**config.mk**
```make
export PLATFORM = ihp-sg13g2
export DESIGN_NAME = btn_event_gen
export DESIGN_NICKNAME = d
export VERILOG_FILES = /design/src/rtl/btn_event_gen.sv
export SDC_FILE = /design/constraint.sdc
export NUM_CORES = 1
export LEC_CHECK = 0
export BUFFER_PORTS_ARGS = -buffer_cell sg13g2_buf_2
export CORE_ASPECT_RATIO = 0.6
export CORE_UTILIZATION = 40
export DETAILED_ROUTE_END_ITERATION = 10
export HOLD_SLACK_MARGIN = 0.03
export PLACE_DENSITY = 0.62
export SLEW_MARGIN = 20
export SYNTH_ARGS = -nofsm -noshare
export SYNTH_HDL_FRONTEND = slang
export SYNTH_SLANG_ARGS = --single-unit
```
**constraint.sdc**
```tcl
create_clock -name i_clk -period 2.76 [get_ports i_clk]
set_clock_uncertainty 0.05 [all_clocks]
set_input_delay 0.276 -clock i_clk [delete_from_list [all_inputs] [get_ports i_clk]]
set_output_delay 0.276 -clock i_clk [all_outputs]
set_load 0.1 [all_outputs]
```
**src/rtl/btn_event_gen.sv**
```systemverilog
// Button event generator: turns a debounced, synchronous button level into
// press / tap / long / repeat / release events plus a running press count.
//
// state     | meaning
// ----------+--------------------------------------------------------------
// S_IDLE    | button up, waiting for an accepted press
// S_PRESS   | button down, counting towards the long-press threshold
// S_LONG    | long press declared, o_held high, auto-repeat running
// S_WAIT_REL| button seen down without an accepted press; wait for release
module btn_event_gen #(
  parameter int unsigned      CNT_W         = 26,
  parameter logic [CNT_W-1:0] LONG_CYCLES   = 26'd25_000_000,
  parameter logic [CNT_W-1:0] REPEAT_CYCLES = 26'd5_000_000
) (
  input  logic       i_clk,
  input  logic       i_rst,
  input  logic       i_btn_state,
  input  logic       i_enable,
  output logic       o_press,
  output logic       o_tap,
  output logic       o_long,
  output logic       o_held,
  output logic       o_repeat,
  output logic       o_release,
  output logic [7:0] o_press_count
);

  typedef enum logic [1:0] {
    S_IDLE     = 2'd0,
    S_PRESS    = 2'd1,
    S_LONG     = 2'd2,
    S_WAIT_REL = 2'd3
  } state_t;

  // Terminal counts; REPEAT_LAST is unused when repeat is disabled.
  localparam logic [CNT_W-1:0] LONG_LAST   = LONG_CYCLES - CNT_W'(1);
  localparam logic [CNT_W-1:0] REPEAT_LAST = REPEAT_CYCLES - CNT_W'(1);
  localparam logic             REPEAT_EN   = (REPEAT_CYCLES != '0);

  state_t           state, state_nxt;
  logic [CNT_W-1:0] cnt, cnt_nxt;
  logic             press_nxt, tap_nxt, long_nxt, held_nxt, repeat_nxt, release_nxt;
  logic [7:0]       count_nxt;

  // State, hold counter and all outputs are registered together.
  always_ff @(posedge i_clk or posedge i_rst) begin
    if (i_rst) begin
      state         <= S_IDLE;
      cnt           <= '0;
      o_press       <= 1'b0;
      o_tap         <= 1'b0;
      o_long        <= 1'b0;
      o_held        <= 1'b0;
      o_repeat      <= 1'b0;
      o_release     <= 1'b0;
      o_press_count <= 8'd0;
    end else begin
      state         <= state_nxt;
      cnt           <= cnt_nxt;
      o_press       <= press_nxt;
      o_tap         <= tap_nxt;
      o_long        <= long_nxt;
      o_held        <= held_nxt;
      o_repeat      <= repeat_nxt;
      o_release     <= release_nxt;
      o_press_count <= count_nxt;
    end
  end

  // Next-state and next-output decision; enable has priority over everything.
  always_comb begin
    state_nxt   = state;
    cnt_nxt     = cnt;
    press_nxt   = 1'b0;
    tap_nxt     = 1'b0;
    long_nxt    = 1'b0;
    repeat_nxt  = 1'b0;
    release_nxt = 1'b0;
    held_nxt    = o_held;
    count_nxt   = o_press_count;

    if (!i_enable) begin
      // A button already down when enable returns must not count as a press.
      held_nxt  = 1'b0;
      cnt_nxt   = '0;
      state_nxt = i_btn_state ? S_WAIT_REL : S_IDLE;
    end else begin
      case (state)
        S_IDLE: begin
          held_nxt = 1'b0;
          if (i_btn_state) begin
            state_nxt = S_PRESS;
            cnt_nxt   = '0;
            press_nxt = 1'b1;
            count_nxt = o_press_count + 8'd1;
          end
        end
        S_PRESS: begin
          if (!i_btn_state) begin
            // Release wins over reaching the threshold on the same edge.
            tap_nxt     = 1'b1;
            release_nxt = 1'b1;
            cnt_nxt     = '0;
            state_nxt   = S_IDLE;
          end else if (cnt == LONG_LAST) begin
            long_nxt  = 1'b1;
            held_nxt  = 1'b1;
            cnt_nxt   = '0;
            state_nxt = S_LONG;
          end else begin
            cnt_nxt = cnt + 1'b1;
          end
        end
        S_LONG: begin
          if (!i_btn_state) begin
            release_nxt = 1'b1;
            held_nxt    = 1'b0;
            cnt_nxt     = '0;
            state_nxt   = S_IDLE;
          end else if (!REPEAT_EN) begin
            cnt_nxt = '0;
          end else if (cnt == REPEAT_LAST) begin
            repeat_nxt = 1'b1;
            cnt_nxt    = '0;
          end else begin
            cnt_nxt = cnt + 1'b1;
          end
        end
        S_WAIT_REL: begin
          held_nxt = 1'b0;
          if (!i_btn_state) state_nxt = S_IDLE;
        end
        default: begin
          state_nxt = S_IDLE;
          cnt_nxt   = '0;
          held_nxt  = 1'b0;
        end
      endcase
    end
  end

endmodule

```
## Yosys cells after proc, flatten, opt, wreduce, memory -nomap -nowiden

Cells that the tools add are included.

- Input port bits: 4
- Logic and storage cells: 66
- Flip-flop bits (word level): 42
- Output and inout port bits: 14

- Add/subtract/negate cells: 2
- Equality and inequality tests: 12
- Reductions and logical operators: 8
- Multiplexer cells: 35

Operators by type and width:

| kind | number |
|---|---|
| $mux 26 | 6 |
| $pmux 26 s3 | 1 |
| $add 26x1->26 const B | 1 |
| $eq 26x23->1 const B | 1 |
| $eq 26x25->1 const B | 1 |
| $mux 1 | 20 |
| $ne 3x3->1 const B | 5 |
| $mux 2 | 6 |
| $reduce_and 3->1 | 3 |
| $add 8x1->8 const B | 1 |
| $pmux 2 s3 | 1 |
| $reduce_or 2->1 | 3 |
| $eq 2x2->1 const B | 2 |
| $ne 4x1->1 const B | 1 |
| $ne 4x4->1 const B | 1 |
| $pmux 1 s3 | 1 |
| $eq 2x1->1 const B | 1 |
| $logic_not 2->1 | 1 |
| $reduce_and 2->1 | 1 |

## Depth between registers and ports, before layout

Gate-level depths: netlist of the first run.

- Word-level depth: 5
- Gate-level depth with buffers: 7
- Gate-level depth less buffers: 5

## Least setup slack after synthesis of the first run

No wires, ideal clock.

- Path kind: flip-flop to flip-flop
- Start: register o_press_count[0]
- End: register o_press_count[7]
- Slack: 1,319 ps
- Data arrival time: 1,253 ps
- Data required time: 2,573 ps
- Path buffers: 0
- Stages on the path, launching flop included: 6
- Cells stage by stage: dfrbpq_1 -> nand2_1 -> nor4_1 -> and3_1 -> nand4_1 -> xnor2_1

- Longest elaborated chain between the ends: 1

RTL lines:

| item | line | RTL |
|---|---|---|
| start, declared | 25 | `output logic [7:0] o_press_count` |
| start signal, assigned | 66 | `o_press_count <= count_nxt;` |
| $add 8x1->8 | 95 | `count_nxt = o_press_count + 8'd1;` |

No other way between the ends.
A chain may end at the register's enable or synchronous reset.

## Worst setup path in the final report of the first run

- Start: register cnt[0]
- End: register cnt[23]

- Longest elaborated chain between the ends: 5

RTL lines:

| item | line | RTL |
|---|---|---|
| start, declared | 41 | `logic [CNT_W-1:0] cnt, cnt_nxt;` |
| start signal, assigned | 59 | `cnt <= cnt_nxt;` |
| $add 26x1->26, or another cell as far along | 111, 126 |  |
| $mux 26 (on tied branches) | 122, 105 |  |
| $mux 26 (on tied branches) | 115, 99 |  |
| $pmux 26 s3 * | 88 | `case (state)` |
| $mux 26 * | 82 | `if (!i_enable) begin` |

Every way passes the cells marked *; elsewhere a longest branch is shown, timed or not.

==> out/metrics.yaml, run 1 <==
cts_hold_buffers: 0
via_count: 1708
cellPowerDensity_nw_per_um2: 317
num_tap_cells: 0
synth-seq-area-share: 0.519
placed_area_um2: 4100
rows: 20
core_area_um2: 9690
hp-class: "input pin to flop"
die_height_um: 112
fmax_mhz: 610
period_needed_ns: 1.64
crit_type: "flop to flop"
ys_types: 29
yosysWarnings: 1
clk_pin_slew_ns: 0.05
cts_buffers: 9
cp-end-kind: "flop"
post-cts-setup-buffer-count: 0
critPathRequiredTime_ns: 2.83
initial_core_util: 0.410
ys_seq_elements: 42
finalPower_mw: 1.35
cts_buffer_depth: 2
cts-root-buf: "buf_4"
max_stage_delay_ns: 0.26
drt-total-wl_um: 6660
drv_fanout: 0
io_buffers: 17
cpMostUsedCell: "buf_1"
grt-ovfl-total: 0
die_area_um2: 18300
globalRouteTotalUtil: 0.0536
synthFlopType: "dfrbpq_1"
rsz0062_at_grt: "no"
grt_max_degree: 9
crit_chain: "and4_1 > buf_1 > and3_1 > buf_1 > nand4_1 > nor2_1 > mux2_1"
synthCells: 225
slew_viol_final: 0
fin_nets: 261
finalSetupViolCount: 0
wl_per_cell_um: 25.5
drt_pass1_iterations: 4
layout.cells.non_filler: 261
grt_antenna_before_repair: 0
setup_tns_ns: 0
gp_congestion: 0.444
dp.cells: 246
period_share: 0.594
die_w_um: 164
status: "complete, no violations"
grt_pass1_wl_um: 10700
dp_hpwl_um: 5190
tightest_slew_ns: 0.563
syn_to_final_growth_pct: 7.41
arrival_ns: 1.71
ctsHtreeMaxLevel: 3
vias_per_cell: 6.54
cts_resized: 0
cp-start-kind: "flop"
crit_path_max_fanout: 8
ir_drop_uv: 4050
drv_cap: 0
io_pins: 18
diodes: 0
dr.first_iter.drc_count: 113
avgSynthCellArea_um2: 17.6
drc: 0
cpMaxStageDelayCell: "dfrbpq_1"
grt_pass1_vias: 1819
post-route-cell-area_um2: 4260
synthesis.nets: 229
clk_latency_ns: 0.23
drive_above_1_share: 0.115
slew-limit-headroom: 0.775
hold_violations: 0
clock-sinks: 42
leakagePower_nw: 358
drtAntennaViolNets: 0
syn_area_um2: 3970
cts_tree: "built"
-- critical path: cells and delay by family (launching register included) --
kind	cells	cell delay, ns
simple gates	4	0.71
buf+inv	2	0.34
flops	1	0.26
mux	1	0.17
-- layout make-up --
cell class / count / area, um2
fillers: 576 / 5430
flip-flops and latches: 42 / 2060
multi-input cells: 166 / 1750
repair buffers: 30 / 250
clock buffers: 9 / 131
inverters: 8 / 43.5
clock inverters: 6 / 32.7
-- final timing paths --
kind	end	slack, ns	start	cells after the start
setup / recovery	cnt[23]$_DFFE_PP0P_	1.12	cnt[0]$_DFFE_PP0P_	7
min in group asynchronous	cnt[20]$_DFFE_PP0P_	0.31	i_rst	2
max in group asynchronous	o_release$_DFF_PP0_	1.65	i_rst	5
hold / removal	state[1]$_DFFE_PP0P_	0.17	i_btn_state	2
setup reg to reg	cnt[23]$_DFFE_PP0P_	1.12	cnt[0]$_DFFE_PP0P_	7
hold reg to reg	o_press_count[7]$_DFFE_PP0P_	0.23	o_press_count[7]$_DFFE_PP0P_	1
-- layout by cell type, fill, tap and decap left out --
master	instances
a21o_1	3
a21oi_1	16
a22oi_1	1
and2_1	10
and3_1	5
and4_1	6
buf_1	12
buf_2	18
buf_4	9
dfrbpq_1	42
inv_1	14
mux2_1	2
nand2_1	17
nand2_2	1
nand2b_1	3
nand2b_2	1
nand3_1	11
nand4_1	18
nor2_1	10
nor2b_1	2
nor3_1	11
nor4_1	4
nor4_2	1
o21ai_1	15
or2_1	1
or3_1	2
or4_1	1
xnor2_1	7
xor2_1	18
-- cell families (layout without fill, tap and decap cells) --
group                     count (synthesis)  in the layout  synth area share
and+or+nand+nor                         104            104             0.257
buffers and inverters                    17             53            0.0412
xor gates and xnor gates                 25             25            0.0915
AOI/OAI and AO/OA                        35             35            0.0832
DFF                                      42             42             0.519
muxes                                     2              2           0.00915
-- state kept, by name (all words and copies together), names as in the netlist --
| signal | cells |
|---|---|
| o_tap | 1 |
| o_held | 1 |
| cnt | 26 |
| o_repeat | 1 |
| o_press_count | 8 |
| o_release | 1 |
| o_long | 1 |
| state | 2 |
| o_press | 1 |
-- stage by stage --
| stage | hold slack, ns | setup slack (ns) | util |
|---|---|---|---|
| finish | 0.173 | 1.12 | 0.440 |
| global route | 0.155 | 0.987 | 0.440 |
| CTS | 0.158 | 1.13 | 0.440 |
| detailed placement | 0.225 | 1.14 | 0.423 |
| global placement | 0.220 | 1.21 | 0.423 |
| floorplan | 0.232 | 1.32 | - |
-- per-layer routing --
layer   wire, um  GRT usage  vias up
Metal5         3          0        -
Metal4       147          0        2
Metal3      3680      0.107       28
Metal2      2830      0.106      779
Metal1         -          -      899
-- synthesized netlist by cell type (2+ instances only) --
cell,number,area [um2]
dfrbpq_1,42,2060
nand2b_1,3,27.2
xor2_1,18,261
inv_1,8,43.5
or3_1,2,25.4
nand4_1,18,196
nor4_1,4,43.5
a21oi_1,16,145
buf_1,3,21.8
o21ai_1,15,136
mux2_1,2,36.3
nor3_1,11,99.8
buf_2,3,27.2
buf_8,3,70.8
and3_1,5,63.5
xnor2_1,7,102
and4_1,6,87.1
nor2_1,10,72.6
nand2_1,17,123
nand3_1,11,99.8
a21o_1,3,38.1
nor2b_1,2,18.1
and2_1,10,90.7
-- power breakdown --
part	internal, mW	total [mW]	switching, mW
Sequential	0.868	0.890	0.0220
Clock	0.126	0.266	0.140
Combinational	0.0387	0.194	0.155
Total	1.03	1.35	0.317
(Power assumes the default switching activity.)
==> run 2: changes to the inputs <==
Clock period 2.76 ns to 1.55 ns, I/O delays scaled along.
==> run 2 against run 1 <==
Effect of this change:
- clock-buffer cell count unchanged
- core utilization up 0.96 points
- flip-flop and latch count unchanged
- critical path depth up 1
- worst setup slack worse by 1.0 ns
- die area unchanged
- total power up 79%
- sequential share of layout area down 1.0 points
- global-route usage up 0.077 points
- register-to-register slack worse by 0.99 ns
- critical endpoint is now cnt[13]$_DFFE_PP0P_
==> out/metrics.yaml, run 2 (synthesis results as in run 1) <==
rows: 20  # unchanged
startpoint: "i_btn_state"
drv_cap: 0  # unchanged
status: "complete, no violations"
cts-root-buf: "buf_4"
clk_latency_ns: 0.24  # about the same
cts_tree: "built"
critPathBufInv: 3  # +1
drt_pass1_iterations: 4  # unchanged
period_share: 0.921
drc: 0  # unchanged
dr.first_iter.drc_count: 97  # -14%
drtAntennaViolNets: 0  # unchanged
io_buffers: 17  # unchanged
p_int_mw: 1.84  # +79%
dp_hpwl_um: 5210  # +0.36%
p_sw_frac: 0.238  # +0.00374
grt_pass1_vias: 1843  # +1.3%
ir_drop_uv: 3400  # -16%
num_tap_cells: 0  # unchanged
nFillCells: 590  # +2.4%
fmax_mhz: 700
grt_max_degree: 9  # unchanged
hold_violations: 0  # unchanged
ctsHtreeMaxLevel: 3  # unchanged
wl_per_cell_um: 24.9  # -2.4%
die_w_um: 164  # unchanged
syn_to_final_growth_pct: 9.74
post-route-cell-area_um2: 4350  # +2.2%
drt-total-wl_um: 6770  # +1.7%
grt_pass1_wl_um: 11000  # +2.4%
clock-sinks: 42  # unchanged
slew-limit-headroom: 0.769  # -0.00625
grt_antenna_before_repair: 0  # unchanged
max_stage_delay_ns: 0.34  # +0.08 ns
arrival_ns: 1.48  # -0.23 ns
critPathRequiredTime_ns: 1.60  # -1.23 ns
period_needed_ns: 1.43
pwr-share-clk: 0.199  # +0.002
p_switching_uw: 577  # +82%
drv_fanout: 0  # unchanged
io_pins: 18  # unchanged
cp-start-kind: "input pin"
fin_nets: 272  # +4.2%
final_cell_mix: "dfrbpq_1, buf_1, buf_2"
diodes: 0  # unchanged
setup_tns_ns: 0  # unchanged
hp-class: "input pin to flop"
die_height_um: 112  # unchanged
cts_buffers: 9  # unchanged
leakagePower_nw: 348  # -2.8%
rsz0062_at_grt: "no"
via_count: 1720  # +0.70%
reg2reg_from: "cnt[1]$_DFFE_PP0P_"
drive_above_1_share: 0.118  # +0.00270
slew_viol_final: 0  # unchanged
worstHoldStart: "i_enable"
finalSetupViolCount: 0  # unchanged
globalRouteTotalUtil: 0.0544  # +0.000773
placed_area_um2: 4160  # +1.6%
top_regs: "cnt (26), o_press_count (8), state (2)"
largest_reg_flops: 26  # unchanged
cts_buffer_depth: 2  # unchanged
clk_pin_slew_ns: 0.05  # about the same
crit_type: "input pin to flop"
crit_path_max_fanout: 8  # unchanged
grt-ovfl-total: 0  # unchanged
cpMaxStageDelayCell: "dlygate4sd3_1"
die_area_um2: 18300  # unchanged
top_register: "cnt"
cellPowerDensity_nw_per_um2: 556  # +76%
path_delay_family: "buffers and inverters"
p_seq_frac: 0.654  # -0.005
tightest_slew_ns: 0.579  # +0.0157 ns
final_common_cell: "dfrbpq_1"
core_area_um2: 9690  # unchanged
cp-end-kind: "flop"
combPwrFrac: 0.147  # +0.003
crit_chain: "dlygate4sd3_1 > buf_2 > or3_1 > a21o_1 > buf_1 > nand4_1 > xor2_1 > nor3_1"
vias_per_cell: 6.32  # -3.4%
gp_congestion: 0.450  # +1.5%
initial_core_util: 0.410  # unchanged
## run 2: cell count changes in the layout (fill, tap and decap cells not counted), sizes merged
| cell | change |
|---|---|
| dlygate4sd3 | +1 |
| buf | +10 |
## run 2: stage by stage
step | hold WS [ns] | worst slack (ns) | std cells | total power, mW | utilization
floorplan | 0.179 | 0.109 | 225 | 1.87 | -
global placement | 0.218 | 0.157 | 255 | 1.96 | 0.430
detailed placement | 0.243 | 0.114 | 255 | 1.96 | 0.430
CTS | 0.0349 | 0.0985 | 270 | 2.44 | 0.447
global route | 0.0603 | 0.0345 | 272 | 2.50 | 0.449
finish | 0.0741 | 0.122 | 272 | 2.42 | 0.449
## run 2: what timing repair did
action / CTS / global route
endpoints found under the hold margin: 0 / 1
hold buffers: 0 / 1
resized for setup: 0 / 1
setup buffers: 0 / 1
endpoints found under the setup margin: 0 / 6
## run 2: worst paths after layout
path                       cells past startpoint  slack, ns                      endpoint
setup / recovery                               8       0.12           cnt[13]$_DFFE_PP0P_
hold / removal                                 2       0.07          state[0]$_DFFE_PP0P_
setup reg to reg                               6       0.13           cnt[18]$_DFFE_PP0P_
hold reg to reg                                1       0.25  o_press_count[6]$_DFFE_PP0P_
max in group asynchronous                      4       0.80            cnt[2]$_DFFE_PP0P_
min in group asynchronous                      2       0.22           cnt[22]$_DFFE_PP0P_
## run 2: final cells by class
| cell class | count | area [um2] | share of cell area |
|---|---|---|---|
| clock buffers | 9 | 131 | 0.0300 |
| inverters | 8 | 43.5 | 0.0100 |
| clock inverters | 6 | 32.7 | 0.00750 |
| flip-flops and latches | 42 | 2060 | 0.473 |
| repair buffers | 41 | 341 | 0.0783 |
| multi-input cells | 166 | 1750 | 0.402 |
## run 2: layer usage
layer	up-vias	wire length (um)	share of wire	track usage
Metal1	920	-	-	-
Metal2	781	3030	0.45	0.110
Metal3	17	3650	0.54	0.107
Metal4	2	84	0.012	0
Metal5	-	6	0.00089	0
## run 2: power groups by stage
| stage | logic [mW] | registers, mW | clock network (mW) |
|---|---|---|---|
| finish | 0.357 | 1.58 | 0.481 |
| global route | 0.378 | 1.59 | 0.530 |
| CTS | 0.356 | 1.58 | 0.495 |
| detailed placement | 0.354 | 1.60 | 0 |
| global placement | 0.354 | 1.60 | 0 |
| floorplan | 0.0798 | 1.79 | 0 |
==> run 3: changes to the inputs <==
Settings changed: CELL_PAD_IN_SITES_DETAIL_PLACEMENT set to 2, CELL_PAD_IN_SITES_GLOBAL_PLACEMENT set to 2, PLACE_DENSITY 0.62 to 0.84.
==> run 3 against run 2 <==
Effect of this change:
- via count grew 5.7%
- clock-buffer cell count is the same
- non-clock buffer count shrank 1
- critical path type is now flop to flop
- largest power group unchanged
- global-route usage grew 1.4 points
==> out/metrics.yaml, run 3 (synthesis results as in run 1) <==
rrSetupSlack_ns: 0.09  # -0.04 ns
top_register: "cnt"
die_w_um: 164  # unchanged
finalSetupViolCount: 0  # unchanged
cts_hold_buffers: 0  # unchanged
core_area_um2: 9690  # unchanged
final_cell_mix: "dfrbpq_1, buf_1, buf_2"
post-route-cell-area_um2: 4340  # -0.25%
drv_fanout: 0  # unchanged
syn_to_final_growth_pct: 9.46
cts_buffers: 9  # unchanged
drc: 0  # unchanged
dr.first_iter.drc_count: 119  # +23%
drt_pass1_iterations: 4  # unchanged
num_tap_cells: 0  # unchanged
ctsHtreeMaxLevel: 3  # unchanged
grt_max_degree: 9  # unchanged
cts_buffer_depth: 2  # unchanged
drv_cap: 0  # unchanged
wl_per_cell_um: 32.4  # +30%
cp-start-kind: "flop"
rows: 20  # unchanged
via_count: 1818  # +5.7%
slew-limit-headroom: 0.861  # +0.0921
top_regs: "cnt (26), o_press_count (8), state (2)"
crit_chain: "and4_1 > and4_1 > nand3_1 > or3_1 > a21oi_1"
vias_per_cell: 6.71  # +6.1%
die_area_um2: 18300  # unchanged
drt-total-wl_um: 8770  # +29%
drt-metal2-wl_um: 4340  # +43%
max_stage_delay_ns: 0.27  # -0.07 ns
placed_area_um2: 4160  # -0.13%
ir_drop_uv: 7400  # +120%
cts-root-buf: "buf_4"
wl_metal3_um: 4290  # +17%
largest_reg_flops: 26  # unchanged
io_pins: 18  # unchanged
globalRouteTotalUtil: 0.0683  # +0.0140
gp_congestion: 0.466  # +3.5%
cp-end-kind: "flop"
grt_pass1_wl_um: 13700  # +24%
diodes: 0  # unchanged
grt-ovfl-total: 0  # unchanged
cts_tree: "built"
rsz0062_at_grt: "no"
setup_tns_ns: 0  # unchanged
cpMostUsedCell: "and4_1"
leakagePower_nw: 343  # -1.3%
slew_viol_final: 0  # unchanged
clk_pin_slew_ns: 0.05  # about the same
top_layer_used: "Metal5"
grt_pass1_vias: 1977  # +7.3%
hp-class: "input pin to flop"
tightest_slew_ns: 0.348  # -0.231 ns
initial_core_util: 0.410  # unchanged
period_share: 0.940  # +0.0184
critPathRequiredTime_ns: 1.61  # about the same
fmax_mhz: 687  # -2.0%
grt_antenna_before_repair: 0  # unchanged
crit_type: "flop to flop"
fin_nets: 271  # -0.37%
cpMaxStageDelayCell: "and4_1"
io_buffers: 17  # unchanged
die_height_um: 112  # unchanged
finalPower_mw: 2.44  # +0.60%
clk_latency_ns: 0.23  # about the same
clock-sinks: 42  # unchanged
hold_violations: 0  # unchanged
drtAntennaViolNets: 0  # unchanged
final_common_cell: "dfrbpq_1"
status: "complete, no violations"
drive_above_1_share: 0.122  # +0.00412
cellPowerDensity_nw_per_um2: 561  # +0.86%
dp_hpwl_um: 6740  # +29%
arrival_ns: 1.51  # +0.03 ns
period_needed_ns: 1.46  # +0.0285 ns
crit_path_max_fanout: 6  # -2
wl_metal4_um: 129  # +54%
## run 3: worst paths after layout
check                                             startpoint                            to  depth (start not counted)
worst min register to register  o_press_count[7]$_DFFE_PP0P_  o_press_count[7]$_DFFE_PP0P_                          1
max in group asynchronous                              i_rst           cnt[16]$_DFFE_PP0P_                          4
worst min-delay path                             i_btn_state          state[1]$_DFFE_PP0P_                          2
worst max-delay path                     cnt[13]$_DFFE_PP0P_           cnt[25]$_DFFE_PP0P_                          5
worst max register to register           cnt[13]$_DFFE_PP0P_           cnt[25]$_DFFE_PP0P_                          5
min in group asynchronous                              i_rst           cnt[17]$_DFFE_PP0P_                          2
## run 3: timing repair
item                       4_1_cts  5_1_grt
hold endpoints to repair         0        0
setup buffers                    0        2
setup endpoints to repair        0        2
gates resized for setup          0        3
## run 3: critical path: cells and delay by family (launching register included)
kind            cells  cell delay [ns]
compound gates      1             0.07
simple gates        4             0.98
flops               1             0.24
## run 3: final cells by class
cell class                      count  area [um2]
Fill cell                         639        5350
Sequential cell                    42        2060
Multi-Input combinational cell    166        1750
Timing Repair Buffer               40         332
Clock buffer                        9         131
Inverter                            8        43.5
Clock inverter                      6        32.7
## run 3: where the power goes
group	switching, mW	internal, mW	total (mW)
logic	0.290	0.0738	0.364
clock network	0.261	0.225	0.486
registers	0.0422	1.54	1.59
total	0.593	1.84	2.44
## run 3: metal layers
layer,up-vias,track usage
Metal1,922,-
Metal2,858,0.155
Metal3,32,0.121
Metal4,6,0.00127
Metal5,-,0
## run 3: through the flow
| stage | util | instances | hold slack [ns] | setup slack (ns) |
|---|---|---|---|---|
| 5_1_grt | 0.448 | 271 | 0.0342 | 0.00851 |
| 3_3_place_gp | 0.429 | 254 | 0.218 | 0.154 |
| 2_1_floorplan | - | 225 | 0.179 | 0.109 |
| 4_1_cts | 0.446 | 269 | 0.0394 | 0.0307 |
| 3_5_place_dp | 0.429 | 254 | 0.227 | 0.0978 |
| 6_report | 0.448 | 271 | 0.0520 | 0.0934 |
